--- config.mk ---
export PLATFORM = ihp-sg13g2
export DESIGN_NAME = bit_serial_alu_seq
export DESIGN_NICKNAME = d
export VERILOG_FILES = /design/src/rtl/bit_serial_alu_seq.sv
export SDC_FILE = /design/constraint.sdc
export NUM_CORES = 1
export LEC_CHECK = 0
export ABC_AREA = 1
export ABC_CLOCK_PERIOD_IN_PS = 3700
export BUFFER_PORTS_ARGS = -buffer_cell sg13g2_buf_2
export CAP_MARGIN = 10
export CORE_UTILIZATION = 62
export DETAILED_ROUTE_END_ITERATION = 16
export GPL_ROUTABILITY_DRIVEN = 0
export GPL_TIMING_DRIVEN = 0
export PLACE_DENSITY = 0.87
export SYNTH_ARGS = -nofsm -noshare
export SYNTH_HDL_FRONTEND = slang
export SYNTH_SLANG_ARGS = --single-unit
--- constraint.sdc ---
create_clock -name clk -period 3.7 [get_ports clk]
set_clock_uncertainty 0.15 [all_clocks]
set_input_delay 0 -clock clk [delete_from_list [all_inputs] [get_ports clk]]
set_output_delay 0 -clock clk [all_outputs]
set_load 0.01 [all_outputs]
--- src/rtl/bit_serial_alu_seq.sv ---
// Bit-serial ALU sequencer: drives one external combinational 1-bit ALU
// slice LSB first, recirculates the carry through a register and assembles
// the WIDTH-bit result together with zero/overflow/cout flags.
//
// Handshake: start is sampled only while idle (busy=0); an accepted start
// latches a, b and alu_ctl. busy stays high from the cycle after acceptance
// until done. done is a one-cycle pulse during which result and flags are
// valid; they are then held until the next accepted start. start while busy
// is dropped, never queued.
module bit_serial_alu_seq #(
    parameter int WIDTH = 32
) (
    input  logic             clk,
    input  logic             rst,
    input  logic             start,
    input  logic [WIDTH-1:0] a,
    input  logic [WIDTH-1:0] b,
    input  logic [3:0]       alu_ctl,
    output logic             s_a,
    output logic             s_b,
    output logic             s_cin,
    output logic             s_binv,
    output logic             s_less,
    output logic [1:0]       s_op,
    input  logic             s_result,
    input  logic             s_cout,
    input  logic             s_overflow,
    input  logic             s_slt,
    output logic             busy,
    output logic             done,
    output logic [WIDTH-1:0] result,
    output logic             zero,
    output logic             overflow,
    output logic             cout,
    output logic             illegal,
    output logic [1:0]       dbg_state
);

    typedef enum logic [1:0] {
        IDLE = 2'd0,
        RUN  = 2'd1,
        DONE = 2'd2
    } state_t;

    localparam int IW = $clog2(WIDTH);
    localparam logic [IW-1:0] last_idx = IW'(WIDTH - 1);

    state_t           state_q, state_d;
    logic [WIDTH-1:0] a_q, b_q, result_q, final_word;
    logic [IW-1:0]    idx_q;
    logic [1:0]       op_q;
    logic             binv_q, slt_q, arith_q, illegal_q, carry_q;
    logic             zero_q, ovf_q, cout_q;
    logic [1:0]       dec_op;
    logic             dec_binv, dec_slt, dec_arith, dec_illegal;
    logic             run, last_bit;

    assign run      = (state_q == RUN);
    assign last_bit = run && (idx_q == last_idx);

    // Decode alu_ctl into slice controls; unknown codes run as AND and are flagged.
    always_comb begin
        dec_op      = 2'b00;
        dec_binv    = 1'b0;
        dec_slt     = 1'b0;
        dec_arith   = 1'b0;
        dec_illegal = 1'b0;
        case (alu_ctl)
            4'b0000: dec_op = 2'b00;
            4'b0001: dec_op = 2'b01;
            4'b0010: begin dec_op = 2'b10; dec_arith = 1'b1; end
            4'b0110: begin dec_op = 2'b10; dec_binv = 1'b1; dec_arith = 1'b1; end
            4'b0111: begin dec_op = 2'b11; dec_binv = 1'b1; dec_slt = 1'b1; end
            default: dec_illegal = 1'b1;
        endcase
    end

    // Next state: accept start in IDLE, run WIDTH bit cycles, one DONE cycle.
    always_comb begin
        state_d = state_q;
        case (state_q)
            IDLE:    if (start) state_d = RUN;
            RUN:     if (last_bit) state_d = DONE;
            DONE:    state_d = IDLE;
            default: state_d = IDLE;
        endcase
    end

    // Word seen at the RUN->DONE edge: MSB from the slice, then SLT/illegal overrides.
    always_comb begin
        final_word = result_q;
        final_word[WIDTH-1] = s_result;
        if (slt_q)     final_word = {{(WIDTH-1){1'b0}}, s_slt};
        if (illegal_q) final_word = '0;
    end

    // State register.
    always_ff @(posedge clk) begin
        if (rst) state_q <= IDLE;
        else     state_q <= state_d;
    end

    // Operand latch, bit-serial accumulation, carry recirculation and flags.
    always_ff @(posedge clk) begin
        if (rst) begin
            a_q       <= '0;
            b_q       <= '0;
            result_q  <= '0;
            idx_q     <= '0;
            op_q      <= 2'b00;
            binv_q    <= 1'b0;
            slt_q     <= 1'b0;
            arith_q   <= 1'b0;
            illegal_q <= 1'b0;
            carry_q   <= 1'b0;
            zero_q    <= 1'b0;
            ovf_q     <= 1'b0;
            cout_q    <= 1'b0;
        end else begin
            case (state_q)
                IDLE: begin
                    if (start) begin
                        a_q       <= a;
                        b_q       <= b;
                        op_q      <= dec_op;
                        binv_q    <= dec_binv;
                        slt_q     <= dec_slt;
                        arith_q   <= dec_arith;
                        illegal_q <= dec_illegal;
                        result_q  <= '0;
                        idx_q     <= '0;
                        zero_q    <= 1'b0;
                        ovf_q     <= 1'b0;
                        cout_q    <= 1'b0;
                        // binv doubles as the +1 of two's-complement subtraction.
                        carry_q   <= dec_binv;
                    end
                end
                RUN: begin
                    carry_q <= s_cout;
                    idx_q   <= idx_q + IW'(1);
                    if (last_bit) begin
                        result_q <= final_word;
                        zero_q   <= (final_word == '0);
                        cout_q   <= arith_q ? s_cout : 1'b0;
                        ovf_q    <= arith_q ? s_overflow : 1'b0;
                    end else begin
                        result_q[idx_q] <= s_result;
                    end
                end
                default: ;
            endcase
        end
    end

    assign s_a       = run ? a_q[idx_q] : 1'b0;
    assign s_b       = run ? b_q[idx_q] : 1'b0;
    assign s_cin     = run ? carry_q : 1'b0;
    assign s_binv    = run ? binv_q : 1'b0;
    assign s_op      = run ? op_q : 2'b00;
    assign s_less    = 1'b0;

    assign busy      = (state_q == RUN) || (state_q == DONE);
    assign done      = (state_q == DONE);
    assign result    = result_q;
    assign zero      = zero_q;
    assign overflow  = ovf_q;
    assign cout      = cout_q;
    assign illegal   = illegal_q;
    assign dbg_state = state_q;

endmodule

# [After elaboration in Yosys (flattened, before gate mapping)]
# Cells that the tools add are included.
[word_totals] regBits=113 inputBits=75 elab_cells=78
[op_classes] n_addsub=1 magnitude_cmp=2 n_eq_ne=9 mux=38 reduce_logical=14
[ops] operator="$mux 32" n=4
[ops] operator="$pmux 32 s2" n=1
[ops] operator="$bwmux 32" n=1
[ops] operator="$logic_not 32->1" n=1
[ops] operator="$mux 1" n=18
[ops] operator="$bmux 1 s5" n=2
[ops] operator="$pmux 5 s2" n=1
[ops] operator="$eq 4x3->1 const B" n=2
[ops] operator="$pmux 1 s2" n=4
[ops] operator="$lt 5x6->1 const B" n=1
[ops] operator="$mux 2" n=3
[ops] operator="$pmux 2 s3" n=1
[ops] operator="$reduce_and 2->1" n=3
[ops] operator="$add 5x1->5 const B" n=1
[ops] operator="$demux 1 s5" n=1
[ops] operator="$eq 5x5->1 const B" n=1
[ops] operator="$ge 5x1->1 const B" n=1
[ops] operator="$mux 5" n=1
[ops] operator="$reduce_or 5->1" n=1
[ops] operator="$eq 4x1->1 const B" n=1
[ops] operator="$eq 4x2->1 const B" n=1
[ops] operator="$logic_not 4->1" n=1
[ops] operator="$pmux 2 s2" n=1
[ops] operator="$reduce_or 2->1" n=2
[ops] operator="9 further kinds" n=10

# [Depth between registers and ports, before layout]
# Gate-level depths: netlist of run 1.
[depth] word_depth=7 ltp_mapped=12 mapped_depth_nobuf=10

# [Worst setup path after synthesis of run 1]
# OpenSTA, ideal clock, no wires.
[synth_timing] path_kind="register to register" from="register idx_q[3]" to="register result_q[31], in the netlist result[31]" setup_time_ns=0.124 arrival_time_ns=0.915 required_time_ns=3.426 path_slack_ns=2.511 stages_incl_launch_ff=10 path_cell_list="dfrbpq_1 -> buf_16 -> nand2_2 -> nor2_2 -> a21oi_2 -> nor2_2 -> inv_4 -> buf_8 -> a22oi_1 -> nor2_1"
[synth_via] elab_chain_len=7 elab_cells_between_ends=10 cone_classes="order compare (2); eq/ne (1); mux (5); reduce/logical (2)"
[synth_rtl] item="start, declared" line="50" text="logic [IW-1:0] idx_q;"
[synth_rtl] item="start signal, assigned" line="141" text="idx_q <= idx_q + IW'(1);"
[synth_rtl] item="$lt 5x6->1 (not written as such) or $ge 5x1->1 (tied branches)" line="148" text="result_q[idx_q] <= s_result;"
[synth_rtl] item="$logic_and 1x1->1 (not written as such)" line="148"
[synth_rtl] item="$mux 1 (not written as such)" line="148"
[synth_rtl] item="$demux 1 s5" line="148"
[synth_rtl] item="$bwmux 32" line="148"
[synth_rtl] item="$mux 32 *" line="142" text="if (last_bit) begin"
[synth_rtl] item="$pmux 32 s2 *" line="120" text="case (state_q)"
[synth_rtl] item="end signal, assigned" line="143" text="result_q <= final_word;"
[synth_rtl] item="end signal, assigned by index" line="148"
[synth_rtl] item="end, declared" line="49" text="logic [WIDTH-1:0] a_q, b_q, result_q, final_word;"
# Mark *: on every way between the ends. The rest lies on a longest branch, timed or not.
# A chain may end at the register's enable or synchronous reset.

# [Worst setup path in the final report of run 1]
[layout_timing] from="register idx_q[0]" to="output port s_b"
[layout_via] elab_chain_len=3
[layout_rtl] item="$bmux 1 s5" line="157" text="assign s_b = run ? b_q[idx_q] : 1'b0;"
[layout_rtl] item="$mux 1 (not written as such)" line="157"
[layout_rtl] item="$mux 1" line="157"
[layout_rtl] item="end, declared" line="20" text="output logic s_b,"
# No other way between the ends. The select of a mux whose other input is x is not followed.

==> metrics.cfg, run 1 <==
[timing]
postLayoutSetupSlackWorst_ns=1.23
fanout_violations=1
share_of_the_cycle_needed_by_the_critical_path_after_routing_pct=66.8
max_slew_violation_total_from_the_final_report=0
final-setup-viol-count=0
period_needed_ns=2.47
tightestPinTransition_ns=0.338
hold_viol=0
tns_ns=0
rsz0062_at_grt=false
clock.fmax_mhz=404
relSlewSlack_pct=86.5

[clocking]
cts_max_path_buffers=3
cts.hold.buffers_added=84
clock-sinks=113
clk_pin_slew_worst_paths_ns=0.02
clock_tree.htree_level_count=5
clock_latency_reported_for_the_late_side_of_the_worst_skew_pair_ns=0.36
number_of_buffers_added_by_the_clock_tree_synthesis_step=49
cts_tree=done
cts_root_buffer=sg13g2_buf_8
post_cts.repair.setup_buffers=0
quantity_of_gates_resized_following_cts=0

[detailed_routing]
routed_wire_length_per_instance_um=32.0
routedLengthmetal2_um=19000
ant_nets=0
vias=8828
drt-total-wl_um=42600
metal3WireLength_um=15200
dr_wl_metal4_um=8200
drcViolationCount=0
drtIter0Drc=961
viasPerCell=6.64
first_pass_iters=5

[power_and_ir_drop]
p_per_area_nw_per_um2=232
seq_power_share_pct=43.8
static-leakage-power_nw=290
power_frac_clock_pct=46.6
peak_supply_drop_mv=3.34
post-layout-total-power_mw=4.01
logic_gate_share_of_total_power_pct=9.5
internal_power_mw=3.17
switchingPower_mw=0.838
p_sw_share_pct=20.9

[layout]
layout.cells.most_common=sg13g2_nand2_1
stdcell_count=1330
commonest_non_fill_non_tap_cells_in_the_layout=sg13g2_nand2_1 (153), sg13g2_buf_2 (140), sg13g2_o21ai_1 (133), sg13g2_dfrbpq_1 (113), sg13g2_tiehi (113)
drive_gt1_share_pct=17.1
stdcell_area_um2=17300
filler_cell_count=428
antenna-diode-count=0
nets=1392
layout-area-overhead-vs-synth_pct=44.2

[global_routing]
grt_pass1_vias=8408
grt_antenna_before_repair=0
grt_max_degree=17
grt_first_pass_wirelength_um=64000
grt_overall_usage_pct=18.9
gr-total-overflow=0

[worst_hold_path]
hold_class=primary input to flip-flop
timing.hold.worst_path_depth=4

[floorplanning]
fp.dieW_um=174
std_cell_rows=36
floorplan.die_area_um2=30300
initial_utilization_pct=63.6
design.portCount=122
core_um2=18900
die-height_um=174
n_tap_cell=0

[place]
placed_cell_area_um2=14400
place_worst_setup_slack_ns=1.71
place.detailed.hpwl_um=24100
buffer_ports.inserted=118
dpl.cell_count=1182

[synthesis]
biggest_area_contributors_in_the_synthesized_netlist=sg13g2_dfrbpq_1 (46%), sg13g2_o21ai_1 (10%), sg13g2_nand2_1 (9.2%), sg13g2_a21oi_1 (8.3%), sg13g2_nor2_1 (6.4%)
synthDominantAreaCellType=sg13g2_dfrbpq_1
synth.ff_latch_count=113
synth_cells=888
syn_area_per_cell_um2=13.5
synth_top_area_share_pct=46.1
ys_types=27
yosysSeqAreaShare_pct=46.1
synthesis.area_um2=12000
ys_warn_count=1

[critical_path]
timing.critical_path.from_type=flip-flop
critical_path.max_fanout=8
cp.required_ns=3.55
ff2ff_path_depth=11
critPathKind=flip-flop to output port
crit_end_category=output port
cp_data_arrival_time_ns=2.32

[job]
max-cap-violations=0

[run_status]
violations=max-fanout violations
run_status=finished with violations

## flip-flops by register name, indices dropped and copies added (netlist names)
register	cells
a_q	32
b_q	32
result	32
idx_q	5
dbg_state	2
op_q	2
arith_q	1
binv_q	1
carry_q	1
cout	1
illegal	1
overflow	1
slt_q	1
zero	1
## logic make-up (layout without fill, tap and decap cells)
family,Yosys count,in the layout,share of synthesized area (%)
DFF,113,113,46.1
and+or+nand+nor,366,366,24.3
buffers and inverters,161,491,10.8
AOI/OAI and AO/OA,246,246,18.7
other,2,114,0.121
## power groups by stage
stage | combinational (mW) | sequential [mW] | clock [mW]
floorplan | 0.163 | 1.76 | 0
global placement | 0.251 | 1.76 | 0
detailed placement | 0.279 | 1.76 | 0
CTS | 0.341 | 1.75 | 1.82
global route | 0.404 | 1.76 | 1.92
finish | 0.381 | 1.76 | 1.87
## worst max-delay path: stages (launching register included)
cell and delay [ns]:
sg13g2_dfrbpq_1 0.19, sg13g2_buf_8 0.08, sg13g2_buf_1 0.20, sg13g2_nor2b_1 0.16, sg13g2_buf_2 0.15, sg13g2_buf_4 0.14
sg13g2_buf_1 0.27, sg13g2_nand2_1 0.14, sg13g2_nand2_1 0.08, sg13g2_nor2_1 0.07, sg13g2_nor2_1 0.07, sg13g2_nor2_1 0.05
sg13g2_nand2_1 0.05, sg13g2_nor2_1 0.05, sg13g2_nor2b_1 0.14, sg13g2_buf_2 0.13
## cells in the mapped netlist
master and instances:
sg13g2_inv_4 2, sg13g2_nand2_1 153, sg13g2_nor3_2 6, sg13g2_nand4_1 2, sg13g2_nor2b_1 10, sg13g2_tielo 1
sg13g2_nor3_1 7, sg13g2_dfrbpq_1 113, sg13g2_nor2_2 6, sg13g2_buf_2 22, sg13g2_a21oi_1 110, sg13g2_buf_8 7
sg13g2_nor4_1 1, sg13g2_a21oi_2 1, sg13g2_nand2b_1 3, sg13g2_nor2_1 106, sg13g2_inv_2 4, sg13g2_tiehi 1
sg13g2_nand2_2 3, sg13g2_inv_1 87, sg13g2_buf_16 2, sg13g2_nor2b_2 1, sg13g2_o21ai_1 133, sg13g2_buf_1 30
sg13g2_nand3_1 68, sg13g2_a22oi_1 2, sg13g2_buf_4 7
## layout make-up
class,instances,area (um2),share of cell area (%)
clock inverters,15,81.6,0.472
inverters,93,524,3.03
tie cells,114,827,4.78
multi-input cells,612,5160,29.8
repair buffers,266,2910,16.8
clock buffers,49,1500,8.69
plain buffers,68,775,4.47
flip-flops and latches,113,5540,32.0
## per-stage QoR
step           util, %  hold WS (ns)
6_report          91.7        0.0421
5_1_grt           91.7        0.0284
4_1_cts           91.7       0.00744
3_5_place_dp      76.1        0.0157
3_3_place_gp      73.6        0.0139
2_1_floorplan        -       -0.0510
## path summary, 6_finish.rpt
path	slack, ns	start	end
worst min register to register	0.16	b_q[11]	b_q[11]
worst min-delay path	0.04	b[22]	b_q[22]
worst max register to register	1.53	idx_q[0]	result[4]
worst max-delay path	1.23	idx_q[0]	s_b
## layer usage
metal / global-route usage, % / share of wire [%]
Metal4: 7.22 / 19
Metal5: 0.0692 / 0.44
Metal3: 22.9 / 36
Metal2: 49.5 / 45
Power figures use the tool's default switching activity.
==> run 2, diff against run 1 <==
==> config.mk (replaced) <==
export PLATFORM = ihp-sg13g2
export DESIGN_NAME = bit_serial_alu_seq
export DESIGN_NICKNAME = d
export VERILOG_FILES = /design/src/rtl/bit_serial_alu_seq.sv
export SDC_FILE = /design/constraint.sdc
export NUM_CORES = 1
export LEC_CHECK = 0
export ABC_AREA = 0
export ABC_CLOCK_PERIOD_IN_PS = 2400
export BUFFER_PORTS_ARGS = -buffer_cell sg13g2_buf_2
export CAP_MARGIN = 10
export CORE_UTILIZATION = 57
export DETAILED_ROUTE_END_ITERATION = 16
export GPL_ROUTABILITY_DRIVEN = 0
export GPL_TIMING_DRIVEN = 0
export PLACE_DENSITY = 0.82
export SYNTH_ARGS = -nofsm -noshare
export SYNTH_HDL_FRONTEND = slang
export SYNTH_SLANG_ARGS = --single-unit
==> constraint.sdc (replaced) <==
create_clock -name clk -period 2.4 [get_ports clk]
set_clock_uncertainty 0.15 [all_clocks]
set_input_delay 0 -clock clk [delete_from_list [all_inputs] [get_ports clk]]
set_output_delay 0 -clock clk [all_outputs]
set_load 0.01 [all_outputs]
==> metrics.cfg, run 2 <==
[run_status]
run_status=finished with violations
violations=max-fanout violations

[global_routing]
grt_pass1_vias=7379  ; -12%
grt_max_degree=17  ; unchanged
grt_use_metal4_pct=3.54  ; -3.7 points
grt_overall_usage_pct=15.9  ; -2.9 points
grt_busiest_layer=Metal2
grt_use_metal3_pct=21.2  ; -1.7 points
grt_first_pass_wirelength_um=54900  ; -14%
gr-total-overflow=0  ; unchanged
grt_util_metal2_pct=41.8  ; -7.7 points
grt_antenna_before_repair=0  ; unchanged

[timing]
clock.fmax_mhz=445
tightestPinTransition_ns=0.436  ; +0.0972 ns
final-setup-viol-count=0  ; unchanged
rsz0062_at_grt=false
max_slew_violation_total_from_the_final_report=0  ; unchanged
fanout_violations=1  ; unchanged
period_needed_ns=2.25
share_of_the_cycle_needed_by_the_critical_path_after_routing_pct=93.6
relSlewSlack_pct=82.6  ; -3.9 points
hold_viol=0  ; unchanged
tns_ns=0  ; unchanged

[floorplanning]
design.portCount=122  ; unchanged
die-height_um=176  ; +1.2%
floorplan.die_area_um2=31000  ; +2.3%
initial_utilization_pct=59.4  ; -4.2 points
fp.dieW_um=176  ; +1.2%
core_um2=19100  ; +1.4%
n_tap_cell=0  ; unchanged
std_cell_rows=36  ; unchanged

[critical_path]
critPathKind=flip-flop to output port
r2r-end=slt_q
crit_chain=buf_8, buf_1, buf_2, buf_1, nor2b_1, nand3_1, nand4_1, a22oi_1, a21oi_1, buf_2
timing.critical_path.slowest_cell_delay_ns=0.27  ; about the same
critical_path.max_fanout=8  ; unchanged
ff2ff_path_depth=10  ; -1
cp_top_family=buffers and inverters
crit_end_category=output port
crit_end=s_b
cp_data_arrival_time_ns=2.10  ; -0.22 ns
crit_start=idx_q[0]
worstPathBufferInverterCount=5  ; -1
r2r_slack_ns=0.47  ; -1.06 ns
regToRegStartpoint=dbg_state[0]
timing.critical_path.from_type=flip-flop
slowest_stage=sg13g2_buf_1
crit_cells=10  ; -5
cp.required_ns=2.25  ; -1.30 ns

[power_and_ir_drop]
static-leakage-power_nw=314  ; +8.5%
switchingPower_mw=1.13  ; +35%
peak_supply_drop_mv=10.8  ; +220%
internal_power_mw=4.85  ; +53%
post-layout-total-power_mw=5.98  ; +49%
seq_power_share_pct=44.6  ; +0.8 points
p_per_area_nw_per_um2=361  ; +56%
logic_gate_share_of_total_power_pct=8.1  ; -1.4 points
p_sw_share_pct=19.0  ; -2.0 points
power_frac_clock_pct=47.3  ; +0.7 points

[detailed_routing]
routed_wire_length_per_instance_um=31.3  ; -2.3%
drtIter0Drc=733  ; -24%
vias=7608  ; -14%
viasPerCell=6.49  ; -2.3%
ant_nets=0  ; unchanged
drcViolationCount=0  ; unchanged
drt-total-wl_um=36700  ; -14%
first_pass_iters=4  ; -1

[synthesis]
synthDominantAreaCellType=sg13g2_dfrbpq_1
synth_cells=742  ; -16%
synth-compound-area-share_pct=15.8  ; -2.8 points
synth_top_area_share_pct=48.7  ; +2.6 points
synth_simple_gate_area_share_pct=23.9  ; -0.46 points
synthesis.area_um2=11400  ; -5.4%
yosysSeqAreaShare_pct=48.7  ; +2.6 points
main_combinational_cell_family_by_area_after_synthesis=simple AND/OR/NAND/NOR gates
syn_area_per_cell_um2=15.3  ; +13%
synth_top_cells_by_count=sg13g2_nand2_1 (172), sg13g2_a21oi_1 (114), sg13g2_dfrbpq_1 (113)
biggest_area_contributors_in_the_synthesized_netlist=sg13g2_dfrbpq_1 (49%), sg13g2_nand2_1 (11%), sg13g2_a21oi_1 (9.1%), sg13g2_o21ai_1 (4.5%), sg13g2_mux2_1 (3.0%)
synth_most_common_cell=sg13g2_nand2_1
ys_types=31  ; +15%
synthXorXnorAreaFrac_pct=0.511  ; +0.51 points
synth.ff_latch_count=113  ; unchanged
synth_top_flop_cell=sg13g2_dfrbpq_1
post_synth_mux_area_share_pct=5.72  ; +5.7 points
ys_warn_count=1  ; unchanged

[clocking]
clk_pin_slew_worst_paths_ns=0.02  ; about the same
post_cts.repair.setup_buffers=0  ; unchanged
clock_tree.htree_level_count=5  ; unchanged
cts_max_path_buffers=3  ; unchanged
clock_latency_reported_for_the_late_side_of_the_worst_skew_pair_ns=0.38  ; +0.02 ns
number_of_buffers_added_by_the_clock_tree_synthesis_step=49  ; unchanged
clock-sinks=113  ; unchanged
cts_root_buffer=sg13g2_buf_8
cts_tree=done

[layout]
layout-area-overhead-vs-synth_pct=46.0
commonest_non_fill_non_tap_cells_in_the_layout=sg13g2_nand2_1 (172), sg13g2_buf_2 (135), sg13g2_a21oi_1 (114), sg13g2_dfrbpq_1 (113), sg13g2_tiehi (113)
stdcell_count=1173  ; -12%
sequential_cell_area_um2=5540  ; unchanged
nets=1235  ; -11%
layout.cells.most_common=sg13g2_nand2_1
antenna-diode-count=0  ; unchanged
filler_cell_count=622  ; +45%
drive_gt1_share_pct=16.4  ; -0.77 points
multi_input_comb_area_um2=5220  ; +1.2%

[job]
max-cap-violations=0  ; unchanged

[place]
dpl.cell_count=1028  ; -13%
buffer_ports.inserted=118  ; unchanged
place.detailed.hpwl_um=22700  ; -6.0%

[worst_hold_path]
hold_class=primary input to flip-flop

[run 2: metrics by stage]
| stage | hold slack [ns] | area, um2 | setup WS, ns | util (%) |
|---|---|---|---|---|
| after floorplan | -0.0442 | 12200 | 1.15 | - |
| after global placement | 0.0227 | 13200 | 0.779 | 69.2 |
| after detailed placement | 0.0225 | 13700 | 0.166 | 71.4 |
| after CTS | 0.0180 | 16600 | 0.0699 | 86.6 |
| after global routing | 0.0165 | 16600 | 0.0102 | 86.7 |
| final | 0.0471 | 16600 | 0.154 | 86.7 |
[run 2: worst min-delay path by stage]
stage	startpoint	end	slack, ns	cells after the start
after floorplan	a[0]	a_q[0]	-0.04	2
after global placement	a[1]	a_q[1]	0.02	3
after detailed placement	b[27]	b_q[27]	0.02	3
after CTS	a[18]	a_q[18]	0.02	4
after global routing	b[13]	b_q[13]	0.02	4
final	b[16]	b_q[16]	0.05	4
[run 2: cell families after synthesis]
kind of cell	count (synthesis)
buffers and inverters	73
DFF	113
other	2
xor gates and xnor gates	4
muxes	27
and+or+nand+nor	331
AOI/OAI and AO/OA	192
[run 2: metal layers]
| layer | wire length [um] | vias to the layer above | part of all wire [%] |
|---|---|---|---|
| Metal2 | 17600 | 3516 | 48 |
| Metal1 | - | 3396 | - |
| Metal4 | 5080 | 16 | 14 |
| Metal5 | 128 | - | 0.35 |
| Metal3 | 13900 | 680 | 38 |
[run 2: layout make-up]
cell class / count / share of cell area, %
clock buffer: 49 / 9.07
buffer: 66 / 3.36
tie: 114 / 4.99
clock inverter: 15 / 0.492
inverter: 7 / 0.230
multi-input combinational: 554 / 31.5
timing repair buffer: 255 / 17.0
sequential: 113 / 33.4
[run 2: power by group through the flow]
stage / Combinational (mW) / Clock (mW) / Sequential [mW]
floorplan: 0.219 / 0 / 2.67
finish: 0.487 / 2.83 / 2.67
global route: 0.519 / 2.93 / 2.67
detailed placement: 0.362 / 0 / 2.68
global placement: 0.335 / 0 / 2.68
CTS: 0.448 / 2.80 / 2.66
[run 2: tightest hold or removal path, delay by kind of cell]
| family | cells | cell delay (ns) |
|---|---|---|
| AND/OR/NAND/NOR | 1 | 0.04 |
| buffers and inverters | 2 | 0.43 |
| AO/OA/AOI/OAI | 1 | 0.05 |
[run 2: timing repair]
item | in CTS | in global routing
hold buffers | 81 | 0
gates cloned | 0 | 0
gates resized for setup | 3 | 5
endpoints found under the hold margin | 103 | 0
endpoints found under the setup margin | 2 | 2
==> run 3, diff against run 2 <==
--- a/config.mk
+++ b/config.mk
@@ -6,14 +6,14 @@
 export NUM_CORES = 1
 export LEC_CHECK = 0
 export ABC_AREA = 0
-export ABC_CLOCK_PERIOD_IN_PS = 2400
+export ABC_CLOCK_PERIOD_IN_PS = 2900
 export BUFFER_PORTS_ARGS = -buffer_cell sg13g2_buf_2
 export CAP_MARGIN = 10
-export CORE_UTILIZATION = 57
+export CORE_UTILIZATION = 61
 export DETAILED_ROUTE_END_ITERATION = 16
 export GPL_ROUTABILITY_DRIVEN = 0
 export GPL_TIMING_DRIVEN = 0
-export PLACE_DENSITY = 0.82
+export PLACE_DENSITY = 0.91
 export SYNTH_ARGS = -nofsm -noshare
 export SYNTH_HDL_FRONTEND = slang
 export SYNTH_SLANG_ARGS = --single-unit
==> constraint.sdc (replaced) <==
create_clock -name clk -period 2.9 [get_ports clk]
set_clock_uncertainty 0.15 [all_clocks]
set_input_delay 0 -clock clk [delete_from_list [all_inputs] [get_ports clk]]
set_output_delay 0 -clock clk [all_outputs]
set_load 0.01 [all_outputs]
==> metrics.cfg, run 3 (synthesized netlist as in run 2, its figures left out) <==
[power_and_ir_drop]
seq_power_share_pct=53.1  ; +8.5 points
peak_supply_drop_mv=12.4  ; +15%
p_per_area_nw_per_um2=245  ; -32%
power_frac_clock_pct=35.1  ; -12 points
p_sw_share_pct=22.1  ; +3.1 points
internal_power_mw=3.24  ; -33%
switchingPower_mw=0.919  ; -19%
static-leakage-power_nw=267  ; -15%
logic_gate_share_of_total_power_pct=11.8  ; +3.7 points

[layout]
nets=1301  ; +5.3%
drive_gt1_share_pct=15.1  ; -1.3 points
sequential_cell_area_um2=5540  ; unchanged
layout.cells.most_common=sg13g2_nand2_1
filler_cell_count=260  ; -58%
multi_input_comb_area_um2=5220  ; about the same
antenna-diode-count=0  ; unchanged
commonest_non_fill_non_tap_cells_in_the_layout=sg13g2_nand2_1 (172), sg13g2_dlygate4sd3_1 (147), sg13g2_buf_2 (134), sg13g2_a21oi_1 (114)
layout-area-overhead-vs-synth_pct=49.5

[clocking]
number_of_buffers_added_by_the_clock_tree_synthesis_step=49  ; unchanged
cts_tree=done
cts_max_path_buffers=3  ; unchanged
cts_root_buffer=sg13g2_buf_4
clock_latency_reported_for_the_late_side_of_the_worst_skew_pair_ns=0.43  ; +0.05 ns
cts.hold.buffers_added=147  ; +81%
clk_pin_slew_worst_paths_ns=0.04  ; +0.02 ns
clock_tree.htree_level_count=5  ; unchanged
clock-sinks=113  ; unchanged
quantity_of_gates_resized_following_cts=0  ; -3
post_cts.repair.setup_buffers=0  ; unchanged

[floorplanning]
fp.dieW_um=172  ; -2.7%
std_cell_rows=35  ; -2.8%
die-height_um=172  ; -2.7%
core_um2=18000  ; -6.1%
n_tap_cell=0  ; unchanged
design.portCount=122  ; unchanged
floorplan.die_area_um2=29400  ; -5.3%
initial_utilization_pct=63.2  ; +3.9 points

[detailed_routing]
vias=9119  ; +20%
viasPerCell=7.36  ; +13%
ant_nets=0  ; unchanged
routed_wire_length_per_instance_um=37.9  ; +21%
drcViolationCount=0  ; unchanged
drt-total-wl_um=47000  ; +28%
drtIter0Drc=1212  ; +65%
first_pass_iters=7  ; +3

[critical_path]
cp.required_ns=2.75  ; +0.50 ns
timing.critical_path.from_type=flip-flop
crit_end_category=output port
regToRegStartpoint=idx_q[1]
cp_data_arrival_time_ns=2.73  ; +0.63 ns
critical_path.max_fanout=8  ; unchanged
critPathKind=flip-flop to output port
crit_start=idx_q[1]

[worst_hold_path]
hold_start=a[29]
hold_class=primary input to flip-flop

[global_routing]
grt_max_degree=17  ; unchanged
grt_overall_usage_pct=21.5  ; +5.6 points
gr-total-overflow=0  ; unchanged
grt_antenna_before_repair=0  ; unchanged
grt_first_pass_wirelength_um=68600  ; +25%
grt_pass1_vias=8644  ; +17%

[timing]
tightestPinTransition_ns=0.470  ; +0.0342 ns
rsz0062_at_grt=false
max_slew_violation_total_from_the_final_report=0  ; unchanged
relSlewSlack_pct=81.3  ; -1.4 points
period_needed_ns=2.88
fanout_violations=1  ; unchanged
postLayoutSetupSlackWorst_ns=0.0230  ; -0.131 ns
final-setup-viol-count=0  ; unchanged
tns_ns=0  ; unchanged
hold_viol=0  ; unchanged
clock.fmax_mhz=348
share_of_the_cycle_needed_by_the_critical_path_after_routing_pct=99.2

[job]
max-cap-violations=0  ; unchanged

[place]
buffer_ports.inserted=118  ; unchanged
place_worst_setup_slack_ns=0.722  ; +0.556 ns
place.detailed.hpwl_um=22500  ; -0.65%

[run_status]
run_status=finished with violations
violations=max-fanout violations

-- run 3: cell types whose count changed in the layout (fill, tap and decap cells not counted), sizes merged --
cell	delta
dlygate4sd3	+66
-- run 3: cell type report --
type / count / share of cell area (%)
tie cells: 114 / 4.87
clock buffers: 49 / 5.04
plain buffers: 66 / 3.28
multi-input cells: 554 / 30.7
repair buffers: 321 / 22.8
flip-flops and latches: 113 / 32.6
inverters: 7 / 0.224
clock inverters: 15 / 0.480
-- run 3: per-stage QoR --
step	power, mW	std cells	hold WS [ns]	util [%]	area (um2)
after floorplan	2.39	854	-0.0442	-	12200
after global placement	2.49	972	0.0227	73.7	13200
after detailed placement	2.52	1028	0.0240	76.0	13700
after CTS	3.96	1239	0.000248	94.6	17000
after global routing	4.22	1239	0.00924	94.6	17000
final	4.16	1239	0.0398	94.6	17000
-- run 3: worst max-delay path: stages (launching register included) --
cell and delay [ns]:
sg13g2_dfrbpq_1 0.21, sg13g2_buf_8 0.09, sg13g2_buf_2 0.09, sg13g2_buf_1 0.30, sg13g2_buf_2 0.21, sg13g2_buf_1 0.27
sg13g2_buf_2 0.20, sg13g2_buf_1 0.28, sg13g2_mux4_1 0.22, sg13g2_a221oi_1 0.17, sg13g2_a21oi_1 0.14, sg13g2_buf_2 0.12
-- run 3: power by group through the flow --
stage               registers (mW)  logic [mW]  clock network (mW)
global placement              2.22       0.273                   0
global route                  2.21       0.506                1.51
CTS                           2.20       0.421                1.34
finish                        2.21       0.491                1.46
floorplan                     2.21       0.181                   0
detailed placement            2.22       0.299                   0
-- run 3: final timing paths --
path / endpoint / slack (ns) / cells past startpoint
setup / recovery: s_a / 0.02 / 11
hold / removal: a_q[29] / 0.04 / 4
setup reg to reg: result[17] / 0.51 / 10
hold reg to reg: result[20] / 0.16 / 2
-- run 3: layer usage --
layer | global-route usage [%] | wire [um]
Metal3 | 28.1 | 17300
Metal4 | 9.24 | 9820
Metal5 | 0.429 | 938
Metal2 | 52.0 | 19000
